$ cat config.mk
export PLATFORM = asap7
export DESIGN_NAME = uart_rx_fifo
export DESIGN_NICKNAME = d
export VERILOG_FILES = /design/src/rtl/uart_rx_fifo.sv
export SDC_FILE = /design/constraint.sdc
export NUM_CORES = 1
export LEC_CHECK = 0
export ABC_AREA = 1
export BUFFER_PORTS_ARGS = -buffer_cell BUFx2_ASAP7_75t_R
export CAP_MARGIN = 30
export CORE_MARGIN = 1
export CORE_UTILIZATION = 40
export CORNER = WC
export CTS_CLUSTER_SIZE = 25
export DETAILED_ROUTE_END_ITERATION = 8
export HOLD_SLACK_MARGIN = 5.0
export PLACE_DENSITY_LB_ADDON = 0.1
export REMOVE_ABC_BUFFERS = 1
export SLEW_MARGIN = 20
export SYNTH_ARGS = -nofsm -noshare
export SYNTH_HDL_FRONTEND = slang
export SYNTH_SLANG_ARGS = --single-unit
$ cat constraint.sdc
# times in ps, capacitances in fF
create_clock -name clk -period 890 [get_ports clk]
set_input_delay 267 -clock clk [delete_from_list [all_inputs] [get_ports clk]]
set_output_delay 267 -clock clk [all_outputs]
set_load 2 [all_outputs]
$ cat src/rtl/uart_rx_fifo.sv
// UART 8N1 receiver feeding a first-word-fall-through receive FIFO.
// The serial line is synchronised, framed by a small FSM sampling mid-bit,
// and complete bytes are pushed into a circular buffer read by the bus side.
//
// Read handshake: rd_data is valid whenever empty=0 (the head byte is shown
// combinationally). Asserting rd_en while empty=0 consumes that byte on the
// next rising edge; rd_en while empty=1 is ignored.
module uart_rx_fifo #(
  parameter int CLOCK_FREQ  = 50000000,
  parameter int BAUD_RATE   = 115200,
  parameter int BUFFER_SIZE = 32
) (
  input  logic                         clk,
  input  logic                         rst_n,
  input  logic                         rx,
  input  logic                         rd_en,
  input  logic                         clear_errors,
  output logic [7:0]                   rd_data,
  output logic                         empty,
  output logic                         full,
  output logic [$clog2(BUFFER_SIZE):0] count,
  output logic                         frame_error,
  output logic                         overrun,
  output logic [2:0]                   fsm_state
);

  localparam int CLKS_PER_BIT = CLOCK_FREQ / BAUD_RATE;
  localparam int HALF_BIT     = CLKS_PER_BIT / 2;
  localparam int CNT_W        = $clog2(CLKS_PER_BIT);
  localparam int AW           = $clog2(BUFFER_SIZE);
  localparam int CW           = AW + 1;

  localparam logic [CNT_W-1:0] BIT_LAST  = CNT_W'(CLKS_PER_BIT - 1);
  localparam logic [CNT_W-1:0] HALF_LAST = CNT_W'(HALF_BIT - 1);
  localparam logic [CW-1:0]    DEPTH     = CW'(BUFFER_SIZE);

  typedef enum logic [2:0] {
    S_IDLE  = 3'd0,
    S_START = 3'd1,
    S_DATA  = 3'd2,
    S_STOP  = 3'd3,
    S_BREAK = 3'd4
  } state_t;

  state_t           state, state_nx;
  logic [CNT_W-1:0] cnt, cnt_nx;
  logic [2:0]       idx, idx_nx;
  logic [7:0]       shift, shift_nx;
  logic             rx_meta, rx_s;
  logic             wr_req, fe_set, ovr_set;
  logic             do_wr, do_rd;

  logic [7:0]       mem [BUFFER_SIZE];
  logic [AW-1:0]    wr_ptr, rd_ptr;

  // Two-flop synchroniser; idle-high so reset does not look like a start bit.
  always_ff @(posedge clk or negedge rst_n) begin
    if (!rst_n) begin
      rx_meta <= 1'b1;
      rx_s    <= 1'b1;
    end else begin
      rx_meta <= rx;
      rx_s    <= rx_meta;
    end
  end

  // Receiver state register plus bit timer, bit index and shift register.
  always_ff @(posedge clk or negedge rst_n) begin
    if (!rst_n) begin
      state <= S_IDLE;
      cnt   <= '0;
      idx   <= '0;
      shift <= '0;
    end else begin
      state <= state_nx;
      cnt   <= cnt_nx;
      idx   <= idx_nx;
      shift <= shift_nx;
    end
  end

  // Receiver next-state: mid-bit sampling, stop-bit check, break absorption.
  always_comb begin
    state_nx = state;
    cnt_nx   = cnt;
    idx_nx   = idx;
    shift_nx = shift;
    wr_req   = 1'b0;
    fe_set   = 1'b0;
    case (state)
      S_IDLE: begin
        if (!rx_s) begin
          cnt_nx   = '0;
          state_nx = S_START;
        end
      end
      S_START: begin
        if (cnt == HALF_LAST) begin
          cnt_nx   = '0;
          idx_nx   = '0;
          state_nx = rx_s ? S_IDLE : S_DATA;
        end else begin
          cnt_nx = cnt + 1'b1;
        end
      end
      S_DATA: begin
        if (cnt == BIT_LAST) begin
          cnt_nx   = '0;
          shift_nx = {rx_s, shift[7:1]};
          if (idx == 3'd7) state_nx = S_STOP;
          else             idx_nx   = idx + 1'b1;
        end else begin
          cnt_nx = cnt + 1'b1;
        end
      end
      S_STOP: begin
        if (cnt == BIT_LAST) begin
          cnt_nx = '0;
          if (rx_s) begin
            wr_req   = 1'b1;
            state_nx = S_IDLE;
          end else begin
            fe_set   = 1'b1;
            state_nx = S_BREAK;
          end
        end else begin
          cnt_nx = cnt + 1'b1;
        end
      end
      S_BREAK: begin
        if (rx_s) state_nx = S_IDLE;
      end
      default: state_nx = S_IDLE;
    endcase
  end

  assign fsm_state = state;

  // A full FIFO can still accept a byte if a read frees a slot this cycle.
  assign do_rd   = rd_en & ~empty;
  assign do_wr   = wr_req & (~full | do_rd);
  assign ovr_set = wr_req & full & ~do_rd;

  // Byte storage; contents need no reset since count gates visibility.
  always_ff @(posedge clk) begin
    if (do_wr) mem[wr_ptr] <= shift;
  end

  // Pointers wrap naturally at the power-of-two depth; count tracks occupancy.
  always_ff @(posedge clk or negedge rst_n) begin
    if (!rst_n) begin
      wr_ptr <= '0;
      rd_ptr <= '0;
      count  <= '0;
    end else begin
      if (do_wr) wr_ptr <= wr_ptr + 1'b1;
      if (do_rd) rd_ptr <= rd_ptr + 1'b1;
      case ({do_wr, do_rd})
        2'b10:   count <= count + 1'b1;
        2'b01:   count <= count - 1'b1;
        default: count <= count;
      endcase
    end
  end

  assign empty   = (count == '0);
  assign full    = (count == DEPTH);
  assign rd_data = empty ? 8'h00 : mem[rd_ptr];

  // Sticky error flags; a new error outranks a simultaneous clear.
  always_ff @(posedge clk or negedge rst_n) begin
    if (!rst_n) begin
      frame_error <= 1'b0;
      overrun     <= 1'b0;
    end else begin
      if (fe_set)            frame_error <= 1'b1;
      else if (clear_errors) frame_error <= 1'b0;
      if (ovr_set)           overrun <= 1'b1;
      else if (clear_errors) overrun <= 1'b0;
    end
  end

endmodule

==> results of run 1 <==
-- per-stage QoR --
stage	cells	TNS [ps]	cell area [sq um]	utilization [%]
after global placement	1943	0	228.3	40.26
final	1999	0	239.1	42.15
after detailed placement	1945	0	228.7	40.33
after CTS	1979	-3.770	236.5	41.70
after global routing	1999	0	239.1	42.15
after floorplan	1696	-6526	217.2	-
-- final cells by class --
type / count / share of cell area, %
clock buffers: 27 / 2.952
clock inverters: 4 / 0.1464
inverters: 136 / 2.732
multi-input cells: 1218 / 49.41
flip-flops and latches: 299 / 38.05
well taps: 176 / 2.147
tie cells: 43 / 0.7868
repair buffers: 96 / 3.781
-- sequential cells by signal (all words and copies together) (netlist names), 3 cells and up --
register / cells
rd_ptr: 5
cnt: 9
wr_ptr: 5
fsm_state: 3
idx: 3
mem: 256
count: 6
shift: 8
-- metal layers --
metal | up-vias | part of all wire, % | GRT usage, %
M7 | - | 0 | 0
M6 | 0 | 0 | 0
M5 | 0 | 1.2 | 0.9156
M4 | 58 | 7.1 | 1.402
M3 | 800 | 48 | 20.40
M2 | 9507 | 44 | 26.80
M1 | 6088 | - | -
-- power breakdown --
| group | internal [W] | switching (W) |
|---|---|---|
| Clock | 0.000132 | 0.000114 |
| Combinational | 0.000207 | 0.000220 |
| Sequential | 0.000309 | 0.00000995 |
-- timing repair --
| item | 4_1_cts | 5_1_grt |
|---|---|---|
| gates cloned | 0 | 1 |
| pin swaps | 0 | 2 |
| setup endpoints to repair | 8 | 8 |
| setup buffers | 3 | 11 |
| gates resized for setup | 6 | 8 |
-- cell families (layout without fill, tap and decap cells) --
| logic type | after synthesis | count (layout) | synth area share, % |
|---|---|---|---|
| AOI/OAI and AO/OA | 639 | 639 | 28.26 |
| other | 1 | 43 | 0.01912 |
| DFF | 299 | 299 | 39.76 |
| adders and majority gates | 1 | 1 | 0.08922 |
| buffers and inverters | 307 | 263 | 8.597 |
| xor gates and xnor gates | 15 | 15 | 1.064 |
| and+or+nand+nor | 563 | 563 | 22.21 |
-- cell usage in the layout (no fill, tap or decap), drive strengths merged --
cell type	instances
AO21	347
NAND2	260
DFFHQN	256
OR3	224
INV	140
BUF	123
OA21	111
OAI21	96
DFFASRHQN	43
TIEHI	43
NOR2	30
AOI21	29
OA211	23
AND2	18
AND3	18
AOI221	15
XOR2	14
AO221	13
NAND3	5
AOI211	2
OR4	2
OR5	2
AND4	1
OR2	1
AND5	1
AOI22	1
NOR3	1
XNOR2	1
OAI22	1
AO32	1
FA	1
-- worst max path at each step --
stage                                from                   end  slack [ps]  depth (start not counted)
floorplan           rd_ptr[0]$_DFFE_PN0P_            rd_data[3]        -787                          9
global placement    rd_ptr[0]$_DFFE_PN0P_            rd_data[4]         114                          9
detailed placement                  rd_en  mem[21][2]$_DFFE_PP_         110                          9
CTS                 rd_ptr[0]$_DFFE_PN0P_            rd_data[1]          -2                         11
global route        rd_ptr[0]$_DFFE_PN0P_            rd_data[5]         0.7                         11
finish              rd_ptr[0]$_DFFE_PN0P_            rd_data[4]          13                         10
-- worst register-to-register path: stages (launching register included) --
cell and delay, ps:
DFFASRHQNx1 115, INVx1 60, NAND3x2 32, NOR2x2 48
NAND2x2 31, NOR2x2 44, NAND2x2 35, NOR2x1 85
INVx2 124, OR3x1 81, NAND2x1 19
==> summary.md, run 1 <==
| Metric | Value |
|---|---|
| Worst hold slack | `67.51 ps` |
| Crit Path Class | `reg -> out` |
| RSZ-0062 raised after global routing | `false` |
| Ant diodes | `0` |
| WHS Endpoint | `rx_s$_DFF_PN1_` |
| Routed via count | `16450` |
| Area Overhead vs Synth | `4.493%` |
| WHS Path Cells | `1` |
| Area of the multi-input gates | `118.1 sq um` |
| Hold Buf Count CTS | `0` |
| Max Slew Vio Count | `0` |
| Final worst setup slack | `12.88 ps` |
| Worst vdd ir | `2.145 mV` |
| Worst-margin pin slew | `253.2 ps` |
| Die ar. | `671.6 sq um` |
| Final wirelength | `5926 um` |
| Worst Hold Class | `reg -> reg` |
| Chip height | `25.92 um` |
| Leakage power | `2874 nW` |
| CTS Root Cell | `BUFx8` |
| Synth area leaders | `DFFHQNx1, AO21x1, NAND2x1` |
| Gate Count Post-Synth | `1825` |
| Fin nets | `1819` |
| Top-count cell post-synth | `AO21x1` |
| Largest net degree at the start of global routing | `76` |
| Mapped Area | `228.8 sq um` |
| Top cell family by delay on the critical path | `compound AO/OA/AOI/OAI gates` |
| Vias/cell | `8.231` |
| First-pass GRT wire length | `8605 um` |
| Detailed-route DRC error count | `0` |
| Bufs on Longest Clock Path | `3` |
| Clock buffer count from CTS | `19` |
| Grt total ovfl | `0` |
| Num rows | `88` |
| Seq/Total Area, Yosys | `39.76%` |
| Fin crit share | `98.55%` |
| Critical Path RT | `623 ps` |
| Register area | `90.95 sq um` |
| H-tree levels | `1` |
| R2R cell count | `10` |
| WL M4 | `421 um` |
| Slowest library cell on the worst path | `DFFASRHQNx1` |
| Syn. warnings | `1` |
| Crit path DAT | `610 ps` |
| Final Skew | `11.12 ps` |
| Cell repeated most along the worst path | `OA21x2` |
| Hold Vio Cnt, Final | `0` |
| Fraction of registers with async set/reset | `14.38%` |
| Routed length per instance | `2.964 um` |
| Synth top cells by count | `AO21x1, DFFHQNx1, NAND2x1` |
| GP Congestion | `0.5505` |
| Crit path max fanout | `75` |
| Overall power | `0.0009939 W` |
| Crit. End Element | `primary output` |
| Wire length on M2 | `2589 um` |
| Largest area contributor in the netlist | `DFFHQNx1` |
| Share of layout cells above drive strength 1 | `18.49%` |
| Drt first pass iters | `4` |
| Number of max-cap violations | `0` |
| Min cycle time layout | `877.1 ps` |
| CTS Sinks | `299` |
| Crit path largest cell delay | `92 ps` |
| Routed wl M3 | `2841 um` |
| Place WS | `110.4 ps` |
| DP Wirelength | `3443 um` |
| Vias in the first global route | `14450` |
| FF-to-FF End | `mem[9][4]$_DFFE_PP_` |
| Die width | `25.92 um` |
| CTS tree | `done` |
| Peak Freq | `1140 MHz` |
| Core area | `567.1 sq um` |
| Min-delay src | `rx_meta$_DFF_PN1_` |
| Critical-path cell list | `BUFx6f -> INVx4 -> BUFx8 -> OA21x2 -> OA21x2 -> OAI21x1 -> OA21x2 -> AOI21x1 -> OA21x2 -> BUFx2` |
| ANT nets after route | `0` |
| Reg clk slew, reported paths | `22 ps` |
| Top-area cell type share of the netlist area | `32.63%` |
| Detailed Route Iter0 Violations | `325` |
| Kind of start point of the critical path | `register` |
| Fillers | `2817` |
| Clock Latency Late Sink | `126 ps` |
| Post-synth top flop | `DFFHQNx1` |
| Synth cell types | `43` |
| Final setup vio count | `0` |
| Yosys reg bits | `299` |
| Power density cells | `4158 nW/um^2` |
| R2r setup slk | `195 ps` |
| Status | `completed` |
| Avg Cell Area, Syn | `0.1254 sq um` |
| RR Startpoint | `cnt[5]$_DFFE_PN0P_` |
| Starting Density | `40.34%` |
| WP buf/inv | `4` |
| IO Count | `26` |
| I/O Buffers | `25` |
| Gr usage total | `10.22%` |
| Relative slew margins | `20.87%` |
Note: power is estimated with default switching activity, not from simulation.
==> run 2: changes to the inputs <==
- CORE_MARGIN: 1 -> not set
- CORE_UTILIZATION: 40 -> 30
==> summary.md, run 2 (synthesis gave the netlist of run 1 again) <==
| Metric | Value |
|---|---|
| Chip height | `29.61 um (+14%)` |
| M3 usage | `17.76% (-2.6 points)` |
| Bufs on Longest Clock Path | `3 (unchanged)` |
| Min cycle time layout | `871.7 ps (-5.382 ps)` |
| Largest net degree at the start of global routing | `76 (unchanged)` |
| Reg clk slew, reported paths | `24 ps (about the same)` |
| Starting Density | `30.46% (-9.9 points)` |
| I/O Buffers | `25 (unchanged)` |
| Worst vdd ir | `1.680 mV (-22%)` |
| Cell repeated most along the worst path | `AO21x1` |
| Number of max-cap violations | `0 (unchanged)` |
| R2r setup slk | `208 ps (+13 ps)` |
| Final instance area | `242.2 sq um (+1.3%)` |
| Fin cells | `2079 (+4.0%)` |
| Register with the most flip-flops | `mem` |
| Vias in the first global route | `14710 (+1.8%)` |
| Place WS | `104.2 ps (-6.137 ps)` |
| Clock buffer count from CTS | `21 (+2)` |
| Core area | `751.0 sq um (+32%)` |
| Biggest regs | `mem (256), cnt (9), shift (8)` |
| Final setup vio count | `0 (unchanged)` |
| Final worst setup slack | `18.26 ps (+5.382 ps)` |
| Detailed Route Iter0 Violations | `332 (+2.2%)` |
| M4 GRT Util | `1.676% (+0.27 points)` |
| Share of layout cells above drive strength 1 | `18.73% (+0.24 points)` |
| RSZ-0062 raised after global routing | `true` |
| CTS Root Cell | `BUFx8` |
| Status | `completed` |
| Routed length per instance | `3.158 um (+6.5%)` |
| Commonest non-fill, non-tap cell in the layout | `AO21x1` |
| Final Skew | `14.88 ps (+3.755 ps)` |
| First-pass GRT wire length | `9409 um (+9.3%)` |
| Relative slew margins | `24.10% (+3.2 points)` |
| CTS tree | `done` |
| Area Overhead vs Synth | `5.863%` |
| ANT nets after route | `0 (unchanged)` |
| GRT M2 Usage | `22.06% (-4.7 points)` |
| Overall power | `0.001021 W (+2.7%)` |
| Worst Hold Class | `reg -> reg` |
| IO Count | `26 (unchanged)` |
| Power density cells | `4216 nW/um^2 (+1.4%)` |
| Slowest library cell on the worst path | `DFFASRHQNx1` |
| Die ar. | `877.0 sq um (+31%)` |
| Max Slew Vio Count | `0 (unchanged)` |
| Top cell family by delay on the critical path | `compound AO/OA/AOI/OAI gates` |
| Fin crit share | `97.95% (-0.60 points)` |
| Hold Vio Cnt, Final | `0 (unchanged)` |
| Grt total ovfl | `0 (unchanged)` |
| Crit path max fanout | `14 (-81%)` |
| H-tree levels | `1 (unchanged)` |
| Crit Path Class | `reg -> out` |
| WL M4 | `367 um (-13%)` |
| Commonest cells after routing, fill and taps aside | `AO21x1, NAND2x1, DFFHQNx1` |
| Critical-path cell list | `BUFx6f -> INVx5 -> BUFx12f -> AO21x1 -> AO21x1 -> OA211x2 -> AOI211x1 -> OAI21x1 -> AOI21x1 -> BUFx3` |
| Drt first pass iters | `4 (unchanged)` |
| DP Wirelength | `3797 um (+10%)` |
| Ant diodes | `0 (unchanged)` |
| Crit path largest cell delay | `106 ps (+13 ps)` |
| Placed cells | `2029 (+4.3%)` |
| Die width | `29.61 um (+14%)` |
| Wire length on M2 | `2931 um (+13%)` |
| DP Area | `231.6 sq um (+1.3%)` |
| Critical Path RT | `623 ps (about the same)` |
| Fin nets | `1819 (unchanged)` |
| Fillers | `3538 (+26%)` |
| Routed via count | `16510 (+0.35%)` |
| Gr usage total | `8.812% (-1.4 points)` |
| Area of the multi-input gates | `118.2 sq um (about the same)` |
| Setup TNS | `0 ps (unchanged)` |
| Worst-margin pin slew | `242.9 ps (-10.35 ps)` |
| GP Congestion | `0.5560 (+1.0%)` |
| Vias/cell | `7.942 (-3.5%)` |
| Crit path DAT | `605 ps (-5 ps)` |
| Number of flip-flops in the largest register | `256 (unchanged)` |
| Routed wl M3 | `3133 um (+10%)` |
| Kind of start point of the critical path | `register` |
| Final wirelength | `6565 um (+11%)` |
| CTS Sinks | `299 (unchanged)` |
| Hold Buf Count CTS | `0 (unchanged)` |
| Detailed-route DRC error count | `0 (unchanged)` |
| Leakage power | `2891 nW (+0.58%)` |
| Crit. End Element | `primary output` |
| WP buf/inv | `4 (unchanged)` |
| Clock Latency Late Sink | `134 ps (+8 ps)` |
| Num rows | `101 (+15%)` |
| Register area | `90.95 sq um (unchanged)` |
| GR peak layer | `M2` |
| Peak Freq | `1147 MHz (+0.62%)` |
==> run 2: cell types whose count changed in the layout (fill, tap and decap cells not counted), sizes merged <==
cell,previous run,this run
BUF,123,125
INV,140,141
==> run 2: area by class of cell <==
cell class	count	area share, %
clock buffers	31	3.028
repair buffers	94	3.817
flip-flops and latches	299	37.55
multi-input cells	1218	48.82
clock inverters	5	0.2528
well taps	253	3.046
tie cells	43	0.7766
inverters	136	2.709
==> run 2: per-stage QoR <==
step,util [%],hold WS (ps)
6_report,32.25,60.58
5_1_grt,32.25,61.34
4_1_cts,32.09,60.16
3_5_place_dp,30.84,67.87
3_3_place_gp,30.74,68.09
2_1_floorplan,-,67.23
==> run 2: report_power, final <==
group	switching [W]	internal [W]	total [W]
logic	0.000227	0.000214	0.000443
clock network	0.000122	0.000135	0.000258
registers	0.00000994	0.000309	0.000320
total	0.000359	0.000659	0.00102
==> run 2: worst paths after layout <==
check                                         to                  start  cells past startpoint
max                                   rd_data[5]  rd_ptr[1]$_DFFE_PN0P_                     10
min                               rx_s$_DFF_PN1_      rx_meta$_DFF_PN1_                      1
max reg2reg                 mem[10][3]$_DFFE_PP_     cnt[5]$_DFFE_PN0P_                     10
min reg2reg                       rx_s$_DFF_PN1_      rx_meta$_DFF_PN1_                      1
max in group asynchronous  rd_ptr[3]$_DFFE_PN0P_                  rst_n                      2
min in group asynchronous   count[5]$_DFFE_PN0P_                  rst_n                      1
==> run 2: layer usage <==
metal | vias to the layer above | part of all wire (%)
M5 | 0 | 2.0
M1 | 6091 | -
M2 | 9683 | 45
M7 | - | 0
M4 | 86 | 5.6
M3 | 651 | 48
M6 | 0 | 0
==> run 2: timing repair <==
item | 4_1_cts | 5_1_grt
resized for setup | 18 | 22
setup endpoints to repair | 8 | 8
pin swaps | 2 | 1
gates cloned | 1 | 2
setup buffers | 9 | 3
==> run 3: changes to the inputs <==
- CELL_PAD_IN_SITES_DETAIL_PLACEMENT: not set -> 1
- CELL_PAD_IN_SITES_GLOBAL_PLACEMENT: not set -> 2
==> summary.md, run 3 (synthesis gave the netlist of run 1 again) <==
| Metric | Value |
|---|---|
| Detailed-route DRC error count | `0 (unchanged)` |
| GP Congestion | `0.5466 (-1.7%)` |
| Critical Path RT | `623 ps (about the same)` |
| Num rows | `101 (unchanged)` |
| Vias/cell | `8.022 (+1.0%)` |
| CTS Root Cell | `BUFx8` |
| Final Skew | `16.86 ps (+1.982 ps)` |
| Layout Utilization | `32.30% (+0.056 points)` |
| Routed via count | `16680 (+1.0%)` |
| Starting Density | `30.46% (unchanged)` |
| Detailed Route Iter0 Violations | `363 (+9.3%)` |
| Final worst setup slack | `25.10 ps (+6.835 ps)` |
| Number of flip-flops in the largest register | `256 (unchanged)` |
| Biggest regs | `mem (256), cnt (9), shift (8)` |
| Power density cells | `4194 nW/um^2 (-0.51%)` |
| Setup TNS | `0 ps (unchanged)` |
| Register with the most flip-flops | `mem` |
| Crit. End Element | `primary output` |
| Clock Latency Late Sink | `135 ps (about the same)` |
| Commonest cells after routing, fill and taps aside | `AO21x1, NAND2x1, DFFHQNx1` |
| Critical path origin | `rd_ptr[0]$_DFFE_PN0P_` |
| Share of layout cells above drive strength 1 | `18.73% (unchanged)` |
| Fin crit share | `97.18% (-0.77 points)` |
| H-tree levels | `1 (unchanged)` |
| IO Count | `26 (unchanged)` |
| Worst vdd ir | `2.022 mV (+20%)` |
| Number of max-cap violations | `0 (unchanged)` |
| Worst hold slack | `67.83 ps (+7.248 ps)` |
| Hold Buf Count CTS | `0 (unchanged)` |
| CTS tree | `done` |
| Final setup vio count | `0 (unchanged)` |
| Kind of start point of the critical path | `register` |
| Relative slew margins | `25.87% (+1.8 points)` |
| Crit path DAT | `598 ps (-7 ps)` |
| Clock buffer count from CTS | `21 (unchanged)` |
| Reg clk slew, reported paths | `24 ps (about the same)` |
| Place WS | `98.81 ps (-5.432 ps)` |
| CTS Sinks | `299 (unchanged)` |
| Fin nets | `1818 (-0.055%)` |
| Status | `completed` |
| Area Overhead vs Synth | `6.048%` |
| RR Startpoint | `cnt[5]$_DFFE_PN0P_` |
| Final wirelength | `6840 um (+4.2%)` |
| Vias in the first global route | `15160 (+3.1%)` |
| Min-delay src | `rx_meta$_DFF_PN1_` |
| Die width | `29.61 um (unchanged)` |
| Worst Hold Class | `reg -> reg` |
| Grt total ovfl | `0 (unchanged)` |
| Crit path max fanout | `31 (+17)` |
| Gr usage total | `9.268% (+0.46 points)` |
| Drt first pass iters | `4 (unchanged)` |
| Core area | `751.0 sq um (unchanged)` |
| First-pass GRT wire length | `9824 um (+4.4%)` |
| Ant diodes | `0 (unchanged)` |
| Worst-margin pin slew | `237.2 ps (-5.656 ps)` |
| Commonest non-fill, non-tap cell in the layout | `AO21x1` |
| Max Slew Vio Count | `0 (unchanged)` |
| Hold Vio Cnt, Final | `0 (unchanged)` |
| I/O Buffers | `25 (unchanged)` |
| DP Wirelength | `4153 um (+9.4%)` |
| Min cycle time layout | `864.9 ps (-6.835 ps)` |
| ANT nets after route | `0 (unchanged)` |
| Leakage power | `2913 nW (+0.78%)` |
| Crit Path Class | `reg -> out` |
| Peak Freq | `1156 MHz (+0.79%)` |
| Routed length per instance | `3.290 um (+4.2%)` |
| Die ar. | `877.0 sq um (unchanged)` |
| Largest net degree at the start of global routing | `76 (unchanged)` |
| Bufs on Longest Clock Path | `3 (unchanged)` |
| Chip height | `29.61 um (unchanged)` |
-- run 3: cell types whose count changed in the layout (fill, tap and decap cells not counted), sizes merged --
| cell | delta |
|---|---|
| BUF | -1 |
| CKINVDC | +1 |
-- run 3: worst paths after layout --
kind	endpoint	slack [ps]	depth (start not counted)
worst max-delay path	rd_data[6]	25	9
worst min-delay path	rx_s$_DFF_PN1_	68	1
worst max register to register	mem[3][6]$_DFFE_PP_	230	10
worst min register to register	rx_s$_DFF_PN1_	68	1
max in group asynchronous	rd_ptr[2]$_DFFE_PN0P_	544	2
min in group asynchronous	frame_error$_DFFE_PN0P_	169	1
-- run 3: where the power goes --
part | switching, W | total, W | internal [W]
logic | 0.000223 | 0.000432 | 0.000207
clock network | 0.000124 | 0.000268 | 0.000143
registers | 0.00000758 | 0.000318 | 0.000309
-- run 3: per-stage QoR --
step / area, sq um / cells / power [W]
6_report: 242.6 / 2079 / 0.001018
5_1_grt: 242.6 / 2079 / 0.001055
4_1_cts: 241.6 / 2076 / 0.001021
3_5_place_dp: 232.2 / 2032 / 0.0007474
3_3_place_gp: 231.1 / 2026 / 0.0007471
2_1_floorplan: 217.2 / 1696 / 0.0006514
-- run 3: worst max-delay path: stages (launching register included) --
cell and delay (ps):
DFFASRHQNx1 93, BUFx3 41, BUFx4f 56, AO21x1 49, AO21x1 33, OA211x2 55, OA21x2 38, OA21x2 37
NOR2x1 18, BUFx2 34
-- run 3: what timing repair did --
action                                 4_1_cts  5_1_grt
setup endpoints to repair                    8        8
endpoints found under the hold margin        0        0
pin swaps                                    1        2
gates resized for setup                     20        8
setup buffers                                7        1
-- run 3: metal layers --
metal | wire length [um] | part of all wire, % | up-vias | GRT usage [%]
M1 | - | - | 6091 | -
M2 | 3121 | 46 | 9924 | 23.70
M3 | 3254 | 48 | 614 | 18.69
M4 | 350 | 5.1 | 48 | 1.446
M5 | 114 | 1.7 | 0 | 1.132
M6 | 0 | 0 | 0 | 0
M7 | 0 | 0 | - | 0
-- run 3: layout make-up --
type	count	area, sq um
Inverter	136	6.532
Tap cell	253	7.377
Clock buffer	31	7.698
Multi-Input combinational cell	1218	118.2
Tie cell	43	1.881
Clock inverter	6	0.8311
Timing Repair Buffer	93	9.113
Fill cell	4125	508.4
Sequential cell	299	90.95
